<file path="config.mk">
export PLATFORM = asap7
export DESIGN_NAME = id_ex_stage_reg
export DESIGN_NICKNAME = d
export VERILOG_FILES = /design/src/rtl/id_ex_pkg.sv /design/src/rtl/id_ex_stage_reg_load_use_detect.sv /design/src/rtl/id_ex_stage_reg.sv
export SDC_FILE = /design/constraint.sdc
export NUM_CORES = 1
export LEC_CHECK = 0
export BUFFER_PORTS_ARGS = -buffer_cell BUFx2_ASAP7_75t_R
export CAP_MARGIN = 15
export CORE_MARGIN = 1.2
export CORE_UTILIZATION = 52
export CORNER = BC
export DETAILED_ROUTE_END_ITERATION = 8
export PLACE_DENSITY = 0.93
export SYNTH_ARGS = -nofsm -noshare
export SYNTH_HDL_FRONTEND = slang
export SYNTH_SLANG_ARGS = --single-unit
</file>
<file path="constraint.sdc">
# times in ps, capacitances in fF
create_clock -name clk -period 421 [get_ports clk]
set_input_delay 21.05 -clock clk [delete_from_list [all_inputs] [get_ports clk]]
set_output_delay 21.05 -clock clk [all_outputs]
set_load 2 [all_outputs]
</file>
<file path="src/rtl/id_ex_pkg.sv">
`default_nettype none
// ============================================================================
// Module      : id_ex_pkg
// Description : Operand-select encodings and the EX control bundle for the
//               ID/EX stage register.
// Revision    : 1.0
// ============================================================================
package id_ex_pkg;

    localparam int ID_EX_RW   = 3;
    localparam int ID_EX_AOPW = 4;

    localparam logic [1:0] OP1_SEL_ZERO = 2'b00;
    localparam logic [1:0] OP1_SEL_REG  = 2'b01;
    localparam logic [1:0] OP1_SEL_PC   = 2'b10;

    localparam logic [1:0] OP2_SEL_ZERO = 2'b00;
    localparam logic [1:0] OP2_SEL_REG  = 2'b01;
    localparam logic [1:0] OP2_SEL_IMM  = 2'b10;

    typedef struct packed {
        logic [1:0]            Op1_Sel;
        logic [1:0]            Op2_Sel;
        logic [ID_EX_AOPW-1:0] ALU_Op;
        logic                  RegWrite;
        logic                  MemRead;
        logic                  MemWrite;
        logic [ID_EX_RW-1:0]   Rd;
    } ctrl_t;

    // All-zero control: no write, no memory access, both operands select zero.
    localparam ctrl_t BUBBLE_CTRL = '0;

endpackage
`default_nettype wire

</file>
<file path="src/rtl/id_ex_stage_reg_load_use_detect.sv">
`default_nettype none
// ============================================================================
// Module      : load_use_detect
// Description : Flags an ID instruction that reads the register a load in EX
//               is about to write.
// Revision    : 1.0
// ============================================================================
module load_use_detect
    import id_ex_pkg::*;
#(
    parameter int RW = 3
) (
    input  logic          i_valid_id,
    input  logic [RW-1:0] i_rs1_id,
    input  logic [RW-1:0] i_rs2_id,
    input  logic [1:0]    i_op1_sel_id,
    input  logic [1:0]    i_op2_sel_id,
    input  logic          i_valid_ex,
    input  logic [RW-1:0] i_rd_ex,
    input  logic          i_mem_read_ex,
    input  logic          i_reg_write_ex,
    output logic          o_load_use
);

    logic w_rs1_hit;
    logic w_rs2_hit;

    // Only a register-sourced operand can depend on the load result.
    assign w_rs1_hit  = (i_op1_sel_id == OP1_SEL_REG) && (i_rs1_id == i_rd_ex);
    assign w_rs2_hit  = (i_op2_sel_id == OP2_SEL_REG) && (i_rs2_id == i_rd_ex);

    assign o_load_use = i_valid_id && i_valid_ex && i_mem_read_ex && i_reg_write_ex
                        && (w_rs1_hit || w_rs2_hit);

endmodule
`default_nettype wire

</file>
<file path="src/rtl/id_ex_stage_reg.sv">
`default_nettype none
// ============================================================================
// Module      : id_ex_stage_reg
// Description : ID/EX pipeline register with load-use bubble insertion,
//               downstream hold and deferred branch flush.
// Revision    : 1.0
// ============================================================================
module id_ex_stage_reg
    import id_ex_pkg::*;
#(
    parameter int DW   = 16,
    parameter int RW   = ID_EX_RW,
    parameter int AOPW = ID_EX_AOPW,
    parameter int CNTW = 16
) (
    input  logic            clk,
    input  logic            rst_n,
    input  logic            valid_ID,
    input  logic [DW-1:0]   PC_ID,
    input  logic [DW-1:0]   Rout1_ID,
    input  logic [DW-1:0]   Rout2_ID,
    input  logic [DW-1:0]   Imm_ID,
    input  logic [RW-1:0]   Rs1_ID,
    input  logic [RW-1:0]   Rs2_ID,
    input  logic [RW-1:0]   Rd_ID,
    input  logic [1:0]      Op1_Sel_ID,
    input  logic [1:0]      Op2_Sel_ID,
    input  logic [AOPW-1:0] ALU_Op_ID,
    input  logic            RegWrite_ID,
    input  logic            MemRead_ID,
    input  logic            MemWrite_ID,
    input  logic            stall_ext,
    input  logic            flush_EX,
    output logic [DW-1:0]   PC_EX,
    output logic [DW-1:0]   Rout1_EX,
    output logic [DW-1:0]   Rout2_EX,
    output logic [DW-1:0]   Imm_EX,
    output logic [RW-1:0]   Rs1_EX,
    output logic [RW-1:0]   Rs2_EX,
    output logic [RW-1:0]   Rd_EX,
    output logic [1:0]      Op1_Sel_EX,
    output logic [1:0]      Op2_Sel_EX,
    output logic [AOPW-1:0] ALU_Op_EX,
    output logic            RegWrite_EX,
    output logic            MemRead_EX,
    output logic            MemWrite_EX,
    output logic            valid_EX,
    output logic            stall_ID,
    output logic [CNTW-1:0] bubble_cnt
);

    logic            r_valid;
    logic [DW-1:0]   r_pc;
    logic [DW-1:0]   r_rout1;
    logic [DW-1:0]   r_rout2;
    logic [DW-1:0]   r_imm;
    logic [RW-1:0]   r_rs1;
    logic [RW-1:0]   r_rs2;
    ctrl_t           r_ctrl;
    logic            r_pend_flush;
    logic [CNTW-1:0] r_bubble_cnt;

    ctrl_t           w_ctrl_id;
    logic            w_load_use;
    logic            w_bubble;
    logic [CNTW-1:0] w_cnt_next;

    assign w_ctrl_id = '{Op1_Sel:  Op1_Sel_ID,
                         Op2_Sel:  Op2_Sel_ID,
                         ALU_Op:   ALU_Op_ID,
                         RegWrite: RegWrite_ID,
                         MemRead:  MemRead_ID,
                         MemWrite: MemWrite_ID,
                         Rd:       Rd_ID};

    load_use_detect #(
        .RW (RW)
    ) u_load_use_detect (
        .i_valid_id     (valid_ID),
        .i_rs1_id       (Rs1_ID),
        .i_rs2_id       (Rs2_ID),
        .i_op1_sel_id   (Op1_Sel_ID),
        .i_op2_sel_id   (Op2_Sel_ID),
        .i_valid_ex     (r_valid),
        .i_rd_ex        (r_ctrl.Rd),
        .i_mem_read_ex  (r_ctrl.MemRead),
        .i_reg_write_ex (r_ctrl.RegWrite),
        .o_load_use     (w_load_use)
    );

    // Flush outranks load-use, but both insert exactly one counted bubble.
    assign w_bubble   = flush_EX | r_pend_flush | w_load_use;
    assign w_cnt_next = (r_bubble_cnt == {CNTW{1'b1}}) ? r_bubble_cnt
                                                       : r_bubble_cnt + CNTW'(1);

    always_ff @(posedge clk) begin
        if (!rst_n) begin
            r_valid      <= 1'b0;
            r_pc         <= '0;
            r_rout1      <= '0;
            r_rout2      <= '0;
            r_imm        <= '0;
            r_rs1        <= '0;
            r_rs2        <= '0;
            r_ctrl       <= BUBBLE_CTRL;
            r_pend_flush <= 1'b0;
            r_bubble_cnt <= '0;
        end else if (stall_ext) begin
            if (flush_EX) begin
                r_pend_flush <= 1'b1;
            end
        end else begin
            r_pend_flush <= 1'b0;
            if (w_bubble) begin
                r_bubble_cnt <= w_cnt_next;
            end
            // An empty ID slot is loaded as an uncounted bubble.
            if (w_bubble || !valid_ID) begin
                r_valid <= 1'b0;
                r_pc    <= '0;
                r_rout1 <= '0;
                r_rout2 <= '0;
                r_imm   <= '0;
                r_rs1   <= '0;
                r_rs2   <= '0;
                r_ctrl  <= BUBBLE_CTRL;
            end else begin
                r_valid <= 1'b1;
                r_pc    <= PC_ID;
                r_rout1 <= Rout1_ID;
                r_rout2 <= Rout2_ID;
                r_imm   <= Imm_ID;
                r_rs1   <= Rs1_ID;
                r_rs2   <= Rs2_ID;
                r_ctrl  <= w_ctrl_id;
            end
        end
    end

    assign stall_ID    = stall_ext | w_load_use;
    assign valid_EX    = r_valid;
    assign PC_EX       = r_pc;
    assign Rout1_EX    = r_rout1;
    assign Rout2_EX    = r_rout2;
    assign Imm_EX      = r_imm;
    assign Rs1_EX      = r_rs1;
    assign Rs2_EX      = r_rs2;
    assign Rd_EX       = r_ctrl.Rd;
    assign Op1_Sel_EX  = r_ctrl.Op1_Sel;
    assign Op2_Sel_EX  = r_ctrl.Op2_Sel;
    assign ALU_Op_EX   = r_ctrl.ALU_Op;
    assign RegWrite_EX = r_ctrl.RegWrite;
    assign MemRead_EX  = r_ctrl.MemRead;
    assign MemWrite_EX = r_ctrl.MemWrite;
    assign bubble_cnt  = r_bubble_cnt;

endmodule
`default_nettype wire

</file>
==> results of run 1 <==
-- layout make-up --
type / instances / share of cell area [%]
Multi-Input combinational cell: 157 / 21.5
Timing Repair Buffer: 362 / 32.3
Clock buffer: 15 / 1.55
Sequential cell: 102 / 36.3
Tap cell: 74 / 2.64
Inverter: 107 / 5.72
-- worst register-to-register path, stage delays in order, from the launching register on --
cell,delay (ps)
DFFHQNx1,50
XNOR2x2,28
OR5x1,35
AO21x2,23
AND5x2,76
AO32x1,70
-- cell usage in the layout, fill, tap and decap left out, types with 7 or more instances in the layout --
| master | instances |
|---|---|
| XNOR2x2 | 7 |
| OAI21x1 | 7 |
| AND3x1 | 9 |
| AO32x1 | 84 |
| INVx1 | 107 |
| BUFx2 | 371 |
| OR4x1 | 7 |
| NAND2x1 | 8 |
| DFFHQNx1 | 102 |
| OR3x1 | 10 |
-- registers in the layout, summed over array words and instances, names as in the netlist, 2 cells and up --
signal,count
Rout1_EX,16
ALU_Op_EX,4
Rout2_EX,16
Op1_Sel_EX,2
Rd_EX,3
PC_EX,16
bubble_cnt,16
Rs1_EX,3
Op2_Sel_EX,2
Rs2_EX,3
Imm_EX,16
-- path summary, 6_finish.rpt --
kind | startpoint | end | slack (ps) | depth (start not counted)
worst max-delay path | Rd_EX[2] | Rout2_EX[4] | 137 | 5
worst min register to register | bubble_cnt[15] | bubble_cnt[15] | 41 | 1
worst min-delay path | PC_ID[7] | PC_EX[7] | 5 | 4
worst max register to register | Rd_EX[2] | Rout2_EX[4] | 137 | 5
-- logic make-up (layout without fill, tap and decap cells) --
family,after synthesis,after routing,share of synthesized area [%]
AOI/OAI and AO/OA,101,101,21.4
xor gates and xnor gates,7,7,2.05
buffers and inverters,139,484,13.7
DFF,102,102,54.2
and+or+nand+nor,49,49,8.61
-- report_power, final --
| group | switching, mW | internal [mW] | total (mW) | leakage (nW) |
|---|---|---|---|---|
| registers | 0.00321 | 0.374 | 0.377 | 16.8 |
| clock network | 0.115 | 0.0575 | 0.172 | 0.826 |
| logic | 0.0428 | 0.0574 | 0.100 | 31.4 |
-- synth_stat cells (2+ instances only) --
library cell	count
BUFx6f	6
BUFx3	3
AND3x1	9
OA211x2	4
OR2x2	3
NAND2x1	8
NOR2x1	4
INVx1	107
AO32x1	84
AOI21x1	2
OAI21x1	7
AND2x2	2
BUFx2	23
DFFHQNx1	102
OR5x1	3
OR3x1	10
XNOR2x2	7
OR4x1	7
-- through the flow --
step,setup slack (ps),total power [mW]
2_1_floorplan,208,0.427
3_3_place_gp,152,0.452
3_5_place_dp,145,0.453
4_1_cts,149,0.636
5_1_grt,128,0.662
6_report,137,0.650
-- routing by layer --
layer / part of all wire [%] / global-route usage, % / wire length (um) / vias to the layer above
M4: 14 / 5.62 / 234 / 97
M1: - / - / - / 2062
M6: 0 / 0 / 0 / 0
M5: 5.4 / 4.96 / 92 / 0
M7: 0 / 0 / 0 / -
M3: 50 / 23.0 / 855 / 504
M2: 31 / 22.5 / 523 / 2743
==> results.txt, run 1 <==
----------------------------------------------------
[Clocking]
  Clock root cell ... BUFx2
  Number of sinks handled by clock tree synthesis ... 102
  Worst-skew pair later-pin latency ... between 40 and 50 ps
  Post-CTS setup buffer count ... 0
  Post-cts sizing count ... 0
  TritonCTS clock tree ... built
  CTS buffer count ... 9
  Post-CTS Hold Fix Bufs ... 130
  Clock edge transition at the registers on the reported setup and hold paths ... 34 ps
  Depth of the CTS H-tree ... 3
  Largest buffer count on any clock path ... 2

[Final layout]
  Total area of sequential cells ... slightly below 30 sq um
  Filler-free cell count of the finished design ... 817
  Layout cell share with drive strength beyond 1 ... 53.6%
  Layout Utilization ... 80.3%
  Area grow syn2layout ... 49.3%
  Finished layout cell area ... 81.9 sq um
  Final #Nets ... approximately 830
  N_diodes ... 0
  Area occupied by multi-input gates ... 17.6 sq um
  Layout fillers ... 434

[Logic synthesis]
  Fraction of the yosys area taken by sequential cells ... 54.2%
  Post-synth design cell area ... 54.8 sq um
  Primary FF master, synth ... DFFHQNx1
  Top post-synthesis cells by area ... DFFHQNx1 54%, AO32x1 18%, INVx1 8.5%, BUFx2 3.1%, XNOR2x2 2.0%
  Total nets after synthesis ... 487
  Unique masters post-synth ... 25
  Top cell type's share of synthesized area ... 54.2%
  Mean instance size in the synthesized netlist ... 0.138 sq um
  Post-synthesis sequential element count ... 102
  Cells after synthesis ... 398
  Library cell occupying the most area in the post-synthesis netlist ... DFFHQNx1
  Number of warnings printed during yosys synthesis ... 1
  Fraction of synthesis flops using an asynchronous set or reset pin ... 0%

[Setup path]
  CP peak stage delay ... 76 ps
  Cell type group with the largest total delay on the critical path ... simple AND/OR/NAND/NOR gates
  Worst-path maximum fanout ... 85
  Category of the most critical setup path ... reg2reg
  Cell with the biggest individual delay on the critical path ... AND5x2
  Data arrival time at the worst-slack endpoint ... 331 ps
  Type of element launching the critical path ... register
  Kind of end point of the critical path ... register
  Cells along the critical path ... XNOR2x2, OR5x1, AO21x2, AND5x2, AO32x1
  Crit path buf inv count ... 0
  Critical Path RT ... 468 ps

[Timing]
  Period minus WS final ... 284 ps
  Final critical-path share of the clock period ... 67.6%
  Final Setup Violations ... 0
  Clock skew ... 4.57 ps
  Unrepaired setup endpoints after global routing ... no
  Max-slew headroom ... 40.4%
  Final Hold Slack ... around 5.0 ps
  Max-slew violation count ... 0
  Maximum operating frequency ... 3520 MHz
  Final hold violation count ... 0
  Transition time at the pin with the least slew margin ... between 150 and 200 ps
  Summed negative setup slack over all endpoints ... 0 ps

[Floorplanning]
  Core outline area ... 102 sq um
  Effective utilization at floorplan ... 53.8%
  Die height ... 12.7 um
  FP Rows ... 37
  Number of placed I/O pins ... 191
  Area of the die ... 161 sq um
  Width of the chip ... ~13 um

[Global routing]
  Largest net degree at the start of global routing ... between 100 and 150
  Total overflow reported by the global router ... 0
  Gr usage total ... 11.4%
  Number of global-route vias before repair ... roughly 5k
  First-pass GRT wire length ... 2.42 mm

[Placed design]
  DPL Wire Length ... 978 um
  PortBufs ... between 150 and 200
  Placement Cell Area ... roughly 70 sq um
  Placed Instances ... 632
  Weighted congestion reported at the end of routability-driven placement ... 0.553

[Routing]
  Drt first-iter violations ... roughly 170
  Final routed DRC violation total ... 0
  Mean number of vias per cell ... 6.62
  Iteration count of the initial detailed-routing pass ... 4
  Routed wire length ... around 1.7 mm
  Number of vias after detailed routing ... between 5k and 6k
  Average wire per standard cell ... 2.09 um
  Post-route antenna net violation count ... 0

[Power]
  Power per cell area ... between 7000 and 8000 mW/mm^2
  Pleak ... 49.0 nW
  Maximum resistive drop on vdd ... 2.84 mV

[Run]
  Number of violations of the max-capacitance limit ... 0

[Min path]
  Hold Path Class ... in2reg

[Outcome]
  Run status ... completed

----------------------------------------------------
Note: power is estimated with default switching activity, not from simulation.
==> inputs of run 2 (changes only) <==
--- a/config.mk
+++ b/config.mk
@@ -8,10 +8,10 @@
 export BUFFER_PORTS_ARGS = -buffer_cell BUFx2_ASAP7_75t_R
 export CAP_MARGIN = 15
 export CORE_MARGIN = 1.2
-export CORE_UTILIZATION = 52
+export CORE_UTILIZATION = 48
 export CORNER = BC
 export DETAILED_ROUTE_END_ITERATION = 8
-export PLACE_DENSITY = 0.93
+export PLACE_DENSITY = 0.88
 export SYNTH_ARGS = -nofsm -noshare
 export SYNTH_HDL_FRONTEND = slang
 export SYNTH_SLANG_ARGS = --single-unit
==> constraint.sdc (replaced) <==
# times in ps, capacitances in fF
create_clock -name clk -period 290 [get_ports clk]
set_input_delay 14.5 -clock clk [delete_from_list [all_inputs] [get_ports clk]]
set_output_delay 14.5 -clock clk [all_outputs]
set_load 2 [all_outputs]
==> run 2 against run 1 <==
Effect of this change: fmax grew 8.4%; count of clock-buffer cells in the layout fell by 3; total power is 51% higher; clock power grew 62%; first-iteration DRC count shrank 7.8%; global-route usage shrank 0.74 points; sequential share of layout area fell by 2.2 points; via count up 5.4%; register-to-register slack worse by 110 ps; combinational power increased by 55%; critical path type unchanged; largest cell class is now buffers; largest power group unchanged.
==> results.txt, run 2 (synthesized netlist as in run 1, its figures left out) <==
----------------------------------------------------
[Outcome]
  Run status ... completed

[Placed design]
  Weighted congestion reported at the end of routability-driven placement ... 0.547 (-1.0%)
  DPL Wire Length ... 1.00 mm (+2.4%)
  PortBufs ... 190 (unchanged)
  Worst setup timing slack at the placement stage ... 49.2 ps (-95.9 ps)
  Placed Instances ... 639 (+1.1%)

[Timing]
  Final hold violation count ... 0 (unchanged)
  Final critical-path share of the clock period ... 90.5% (+23 points)
  Unrepaired setup endpoints after global routing ... no
  Max-slew headroom ... 16.6% (-24 points)
  Max-slew violation count ... 0 (unchanged)
  Period minus WS final ... 262 ps (-21.9 ps)
  Final Setup Violations ... 0 (unchanged)
  Fin worst setup slack ... 27.5 ps (-109 ps)
  Transition time at the pin with the least slew margin ... 267 ps (+76.1 ps)
  Summed negative setup slack over all endpoints ... 0 ps (unchanged)
  Maximum operating frequency ... 3810 MHz (+8.4%)
  Clock skew ... 4.08 ps (-0.484 ps)

[Min path]
  Hold path endpoint ... ALU_Op_EX[0]
  Cells on Worst Hold Path ... 4 (unchanged)
  Hold Path Class ... in2reg
  Worst hold start ... ALU_Op_ID[0]

[Setup path]
  Reg2Reg Depth ... 7 (+2)
  Reg2Reg Launch Point ... Rd_EX[0]
  Kind of end point of the critical path ... register
  Worst-path maximum fanout ... 35 (-59%)
  Critical register-to-register path endpoint ... Imm_EX[8]
  Data arrival time at the worst-slack endpoint ... 309 ps (-22 ps)
  Critical Path RT ... 337 ps (-131 ps)
  Category of the most critical setup path ... reg2reg
  Type of element launching the critical path ... register
  Worst R2R Setup Slack ... 28 ps (-109 ps)

[Power]
  Maximum resistive drop on vdd ... 6.03 mV (+110%)
  Pleak ... 53.7 nW (+9.5%)
  Part of the total power dissipated in the clock network ... 28.4% (+1.9 points)
  Final Total Pwr ... 0.979 mW (+51%)
  Power dissipated by switching net loads ... 0.235 mW (+46%)
  Net Sw Frac ... 24.0% (-0.81 points)
  Sequential share of power ... 55.8% (-2.2 points)
  Cell Int Power ... 0.744 mW (+52%)
  Power per cell area ... 11,200 mW/mm^2 (+42%)
  Relative contribution of combinational cells to total power ... 15.8% (+0.4 points)

[Final layout]
  Layout Utilization ... 77.7% (-2.6 points)
  N_diodes ... 0 (unchanged)
  Filler-free cell count of the finished design ... 884 (+8.2%)
  Area grow syn2layout ... 58.7%
  Most common library cell in the layout ignoring fill and taps ... BUFx2
  Most frequent cells in the layout ... 423 x BUFx2, 107 x INVx1, 102 x DFFHQNx1
  Layout cell share with drive strength beyond 1 ... 57.2% (+3.6 points)
  Final #Nets ... 893 (+7.9%)

[Routing]
  Post-route M2 wirelength ... 507 um (-3.1%)
  Routed wire length on M3 ... 929 um (+8.7%)
  Final routed DRC violation total ... 0 (unchanged)
  Iteration count of the initial detailed-routing pass ... 4 (unchanged)
  Post-route antenna net violation count ... 0 (unchanged)
  Routed wire length ... 1.78 mm (+4.5%)
  M4 WL post-DR ... 236 um (+0.85%)
  Average wire per standard cell ... 2.02 um (-3.5%)
  Number of vias after detailed routing ... 5,700 (+5.4%)
  Drt first-iter violations ... 153 (-7.8%)
  Mean number of vias per cell ... 6.45 (-2.6%)

[Clocking]
  Clock root cell ... BUFx4
  Largest buffer count on any clock path ... 2 (unchanged)
  CTS buffer count ... 9 (unchanged)
  Post-CTS Hold Fix Bufs ... 131 (+0.77%)
  Clock edge transition at the registers on the reported setup and hold paths ... 22 ps (-13 ps)
  Post-CTS setup buffer count ... 0 (unchanged)
  Depth of the CTS H-tree ... 3 (unchanged)
  Number of sinks handled by clock tree synthesis ... 102 (unchanged)
  Worst-skew pair later-pin latency ... 48 ps (about the same)
  TritonCTS clock tree ... built
  Post-cts sizing count ... 0 (unchanged)

[Floorplanning]
  FP Rows ... 39 (+5.4%)
  Number of placed I/O pins ... 191 (unchanged)
  Die height ... 13.1 um (+3.3%)
  Effective utilization at floorplan ... 49.0% (-4.8 points)
  Width of the chip ... 13.1 um (+3.3%)
  Core outline area ... 112 sq um (+9.9%)
  Area of the die ... 171 sq um (+6.7%)

[Run]
  Number of violations of the max-capacitance limit ... 0 (unchanged)

[Global routing]
  Number of global-route vias before repair ... 4,992 (-1.2%)
  Gr usage total ... 10.7% (-0.74 points)
  Total overflow reported by the global router ... 0 (unchanged)
  First-pass GRT wire length ... 2.33 mm (-3.6%)
  Largest net degree at the start of global routing ... 101 (unchanged)

----------------------------------------------------
-- run 2: cell count changes in the layout (fill, tap and decap cells not counted), sizes merged --
| cell | change |
|---|---|
| INV | +1 |
| BUF | +62 |
-- run 2: how the worst max path moves through the flow --
| stage | start | to | slack, ps |
|---|---|---|---|
| 3_5_place_dp | Rd_EX[2] | Rout2_EX[2] | 49 |
| 4_1_cts | Rd_EX[2] | Imm_EX[9] | 40 |
| 3_3_place_gp | Rd_EX[2] | Imm_EX[8] | 53 |
| 5_1_grt | Rd_EX[2] | Rout2_EX[0] | 26 |
| 6_report | Rd_EX[0] | Imm_EX[8] | 28 |
| 2_1_floorplan | Rd_EX[0] | bubble_cnt[12] | 77 |
-- run 2: power by group through the flow --
stage / combinational, mW / sequential [mW] / clock, mW
detailed placement: 0.0914 / 0.568 / 0
floorplan: 0.0522 / 0.567 / 0
finish: 0.155 / 0.546 / 0.278
global placement: 0.0900 / 0.567 / 0
CTS: 0.123 / 0.547 / 0.277
global route: 0.160 / 0.547 / 0.292
-- run 2: through the flow --
stage	area [sq um]	hold WS [ps]
4_1_cts	79.7	-23.7
6_report	87.0	1.52
3_3_place_gp	68.7	28.4
5_1_grt	87.0	-0.240
2_1_floorplan	54.8	16.8
3_5_place_dp	68.7	28.8
-- run 2: worst max-delay path: stages (launching register included) --
cell and delay (ps):
DFFHQNx1 48, XNOR2x2 28, OR5x1 35, AO21x2 22
AND5x2 39, BUFx6f 29, AO32x1 30, BUFx2 15
-- run 2: area by class of cell --
type                            instances  area (sq um)
Tap cell                               78          2.27
Timing Repair Buffer                  427          31.3
Fill cell                             438          25.0
Sequential cell                       102          29.7
Clock inverter                          1        0.0729
Multi-Input combinational cell        157          17.6
Inverter                              107          4.68
Clock buffer                           12          1.34
-- run 2: routing by layer --
metal	vias up	share of wire [%]	track usage, %
M1	2190	-	-
M2	2898	28	19.8
M3	495	52	22.0
M4	117	13	5.76
M5	0	6.1	4.84
M6	0	0	0
M7	-	0	0
==> inputs of run 3 (changes only) <==
--- a/config.mk
+++ b/config.mk
@@ -10,8 +10,9 @@
 export CORE_MARGIN = 1.2
 export CORE_UTILIZATION = 48
 export CORNER = BC
+export CTS_CLUSTER_DIAMETER = 40
 export DETAILED_ROUTE_END_ITERATION = 8
-export PLACE_DENSITY = 0.88
+export PLACE_DENSITY = 0.81
 export SYNTH_ARGS = -nofsm -noshare
 export SYNTH_HDL_FRONTEND = slang
 export SYNTH_SLANG_ARGS = --single-unit
==> constraint.sdc (replaced) <==
# times in ps, capacitances in fF
create_clock -name clk -period 265 [get_ports clk]
set_input_delay 13.25 -clock clk [delete_from_list [all_inputs] [get_ports clk]]
set_output_delay 13.25 -clock clk [all_outputs]
set_load 2 [all_outputs]
==> run 3 against run 2 <==
Effect of this change: sequential cell count unchanged; sequential share of layout area shrank 0.73 points; core utilization increased by 1.7 points; via count grew 2.9%; final cell count is 2.6% higher; count of clock-buffer cells in the layout increased by 1; die area unchanged; wire length grew 3.6%; critical path depth did not move; largest cell class unchanged; largest power group unchanged.
==> results.txt, run 3 (synthesized netlist as in run 1, its figures left out) <==
----------------------------------------------------
[Routing]
  Final routed DRC violation total ... 0 (unchanged)
  Iteration count of the initial detailed-routing pass ... 4 (unchanged)
  Number of vias after detailed routing ... 5,866 (+2.9%)
  Mean number of vias per cell ... 6.47 (+0.30%)
  M4 WL post-DR ... 262 um (+11%)
  Post-route antenna net violation count ... 0 (unchanged)
  Average wire per standard cell ... 2.04 um (+1.0%)
  Drt first-iter violations ... 135 (-12%)
  Post-route M2 wirelength ... 520 um (+2.6%)
  Routed wire length on M3 ... 951 um (+2.4%)
  Routed wire length ... 1.85 mm (+3.6%)

[Timing]
  Final Setup Violations ... 0 (unchanged)
  Fin worst setup slack ... 16.7 ps (-10.8 ps)
  Period minus WS final ... 248 ps (-14.2 ps)
  Final critical-path share of the clock period ... 93.7% (+3.2 points)
  Max-slew violation count ... 0 (unchanged)
  Maximum operating frequency ... 4030 MHz (+5.7%)
  Unrepaired setup endpoints after global routing ... no
  Clock skew ... 4.38 ps (+0.301 ps)
  Max-slew headroom ... 43.7% (+27 points)
  Final Hold Slack ... 0.348 ps (-1.17 ps)
  Summed negative setup slack over all endpoints ... 0 ps (unchanged)
  Final hold violation count ... 0 (unchanged)
  Transition time at the pin with the least slew margin ... 180 ps (-86.5 ps)

[Setup path]
  Cells along the critical path ... XNOR2x2, OR5x1, AO21x2, AND5x2, BUFx3, AO32x1, BUFx2
  Worst R2R Setup Slack ... 17 ps (-11 ps)
  Worst-path maximum fanout ... 19 (-46%)
  Category of the most critical setup path ... reg2reg
  Kind of end point of the critical path ... register
  Critical Path RT ... 313 ps (-24 ps)
  Data arrival time at the worst-slack endpoint ... 296 ps (-13 ps)
  CP peak stage delay ... 48 ps (about the same)
  Cell type group with the largest total delay on the critical path ... simple AND/OR/NAND/NOR gates
  Type of element launching the critical path ... register
  Cell with the biggest individual delay on the critical path ... DFFHQNx1
  Crit path buf inv count ... 2 (unchanged)

[Placed design]
  Weighted congestion reported at the end of routability-driven placement ... 0.545 (-0.37%)
  Placed Instances ... 641 (+0.31%)
  Worst setup timing slack at the placement stage ... 28.8 ps (-20.5 ps)
  PortBufs ... 190 (unchanged)
  DPL Wire Length ... 991 um (-1.0%)
  Placement Cell Area ... 68.9 sq um (+0.25%)

[Final layout]
  Most common library cell in the layout ignoring fill and taps ... BUFx2
  N_diodes ... 0 (unchanged)
  Layout cell share with drive strength beyond 1 ... 58.4% (+1.2 points)
  Filler-free cell count of the finished design ... 907 (+2.6%)
  Final #Nets ... 914 (+2.4%)
  Layout Utilization ... 79.4% (+1.7 points)
  Area grow syn2layout ... 62.2%
  Finished layout cell area ... 88.9 sq um (+2.2%)
  Most frequent cells in the layout ... 441 x BUFx2, 107 x INVx1, 102 x DFFHQNx1

[Power]
  Final Total Pwr ... 1.12 mW (+14%)
  Power per cell area ... 12,600 mW/mm^2 (+12%)
  Pleak ... 55.5 nW (+3.5%)
  Maximum resistive drop on vdd ... 6.58 mV (+9.1%)

[Clocking]
  Largest buffer count on any clock path ... 2 (unchanged)
  Number of sinks handled by clock tree synthesis ... 102 (unchanged)
  Clock edge transition at the registers on the reported setup and hold paths ... 24 ps (+2 ps)
  Worst-skew pair later-pin latency ... 50 ps (about the same)
  CTS buffer count ... 9 (unchanged)
  Post-cts sizing count ... 0 (unchanged)
  Clock root cell ... BUFx4
  TritonCTS clock tree ... built
  Depth of the CTS H-tree ... 3 (unchanged)

[Global routing]
  Number of global-route vias before repair ... 4,996 (+0.080%)
  Total overflow reported by the global router ... 0 (unchanged)
  Largest net degree at the start of global routing ... 101 (unchanged)
  First-pass GRT wire length ... 2.35 mm (+0.86%)
  Gr usage total ... 10.7% (+0.073 points)

[Floorplanning]
  Effective utilization at floorplan ... 49.0% (unchanged)
  Area of the die ... 171 sq um (unchanged)
  Die height ... 13.1 um (unchanged)
  Core outline area ... 112 sq um (unchanged)
  Number of placed I/O pins ... 191 (unchanged)
  FP Rows ... 39 (unchanged)
  Width of the chip ... 13.1 um (unchanged)

[Run]
  Number of violations of the max-capacitance limit ... 0 (unchanged)

[Min path]
  Hold Path Class ... in2reg

[Outcome]
  Run status ... completed

----------------------------------------------------
-- run 3: changes by cell type in the layout (fill, tap and decap cells not counted) --
cell | previous run | this run
BUFx2 | 423 | 441
BUFx4f | 1 | 2
BUFx12 | 1 | 2
BUFx3 | 3 | 5
INVx3 | 1 | 2
-- run 3: final timing paths --
| kind | cells after the start | start | end |
|---|---|---|---|
| worst max-delay path | 7 | Rd_EX[0] | Rout2_EX[12] |
| worst min-delay path | 4 | Op2_Sel_ID[1] | Op2_Sel_EX[1] |
| worst max register to register | 7 | Rd_EX[0] | Rout2_EX[12] |
| worst min register to register | 1 | bubble_cnt[15] | bubble_cnt[15] |
-- run 3: worst reg2reg max path: stages, from the launching register on --
cell and delay [ps]:
DFFHQNx1 48, XNOR2x2 29, OR5x1 35, AO21x2 23, AND5x2 37, BUFx3 31, AO32x1 30, BUFx2 15
-- run 3: per-layer routing --
| metal | track usage (%) | part of all wire (%) |
|---|---|---|
| M7 | 0 | 0 |
| M6 | 0 | 0 |
| M5 | 5.64 | 6.1 |
| M4 | 5.95 | 14 |
| M3 | 21.4 | 51 |
| M2 | 20.0 | 28 |
-- run 3: power breakdown --
| part | switching, mW | total (mW) | internal [mW] |
|---|---|---|---|
| combinational | 0.0720 | 0.172 | 0.0998 |
| clock | 0.196 | 0.350 | 0.155 |
| sequential | 0.00513 | 0.598 | 0.593 |
-- run 3: layout make-up --
cell class                 instances  area, sq um
timing repair buffer             448         32.9
tap                               78         2.27
inverter                         107         4.68
multi-input combinational        157         17.6
clock inverter                     2        0.146
clock buffer                      13         1.62
fill                             445         23.1
sequential                       102         29.7
-- run 3: what timing repair did --
action | 4_1_cts | 5_1_grt
endpoints found under the hold margin | 85 | 41
setup buffers | 0 | 0
hold buffers | 132 | 119
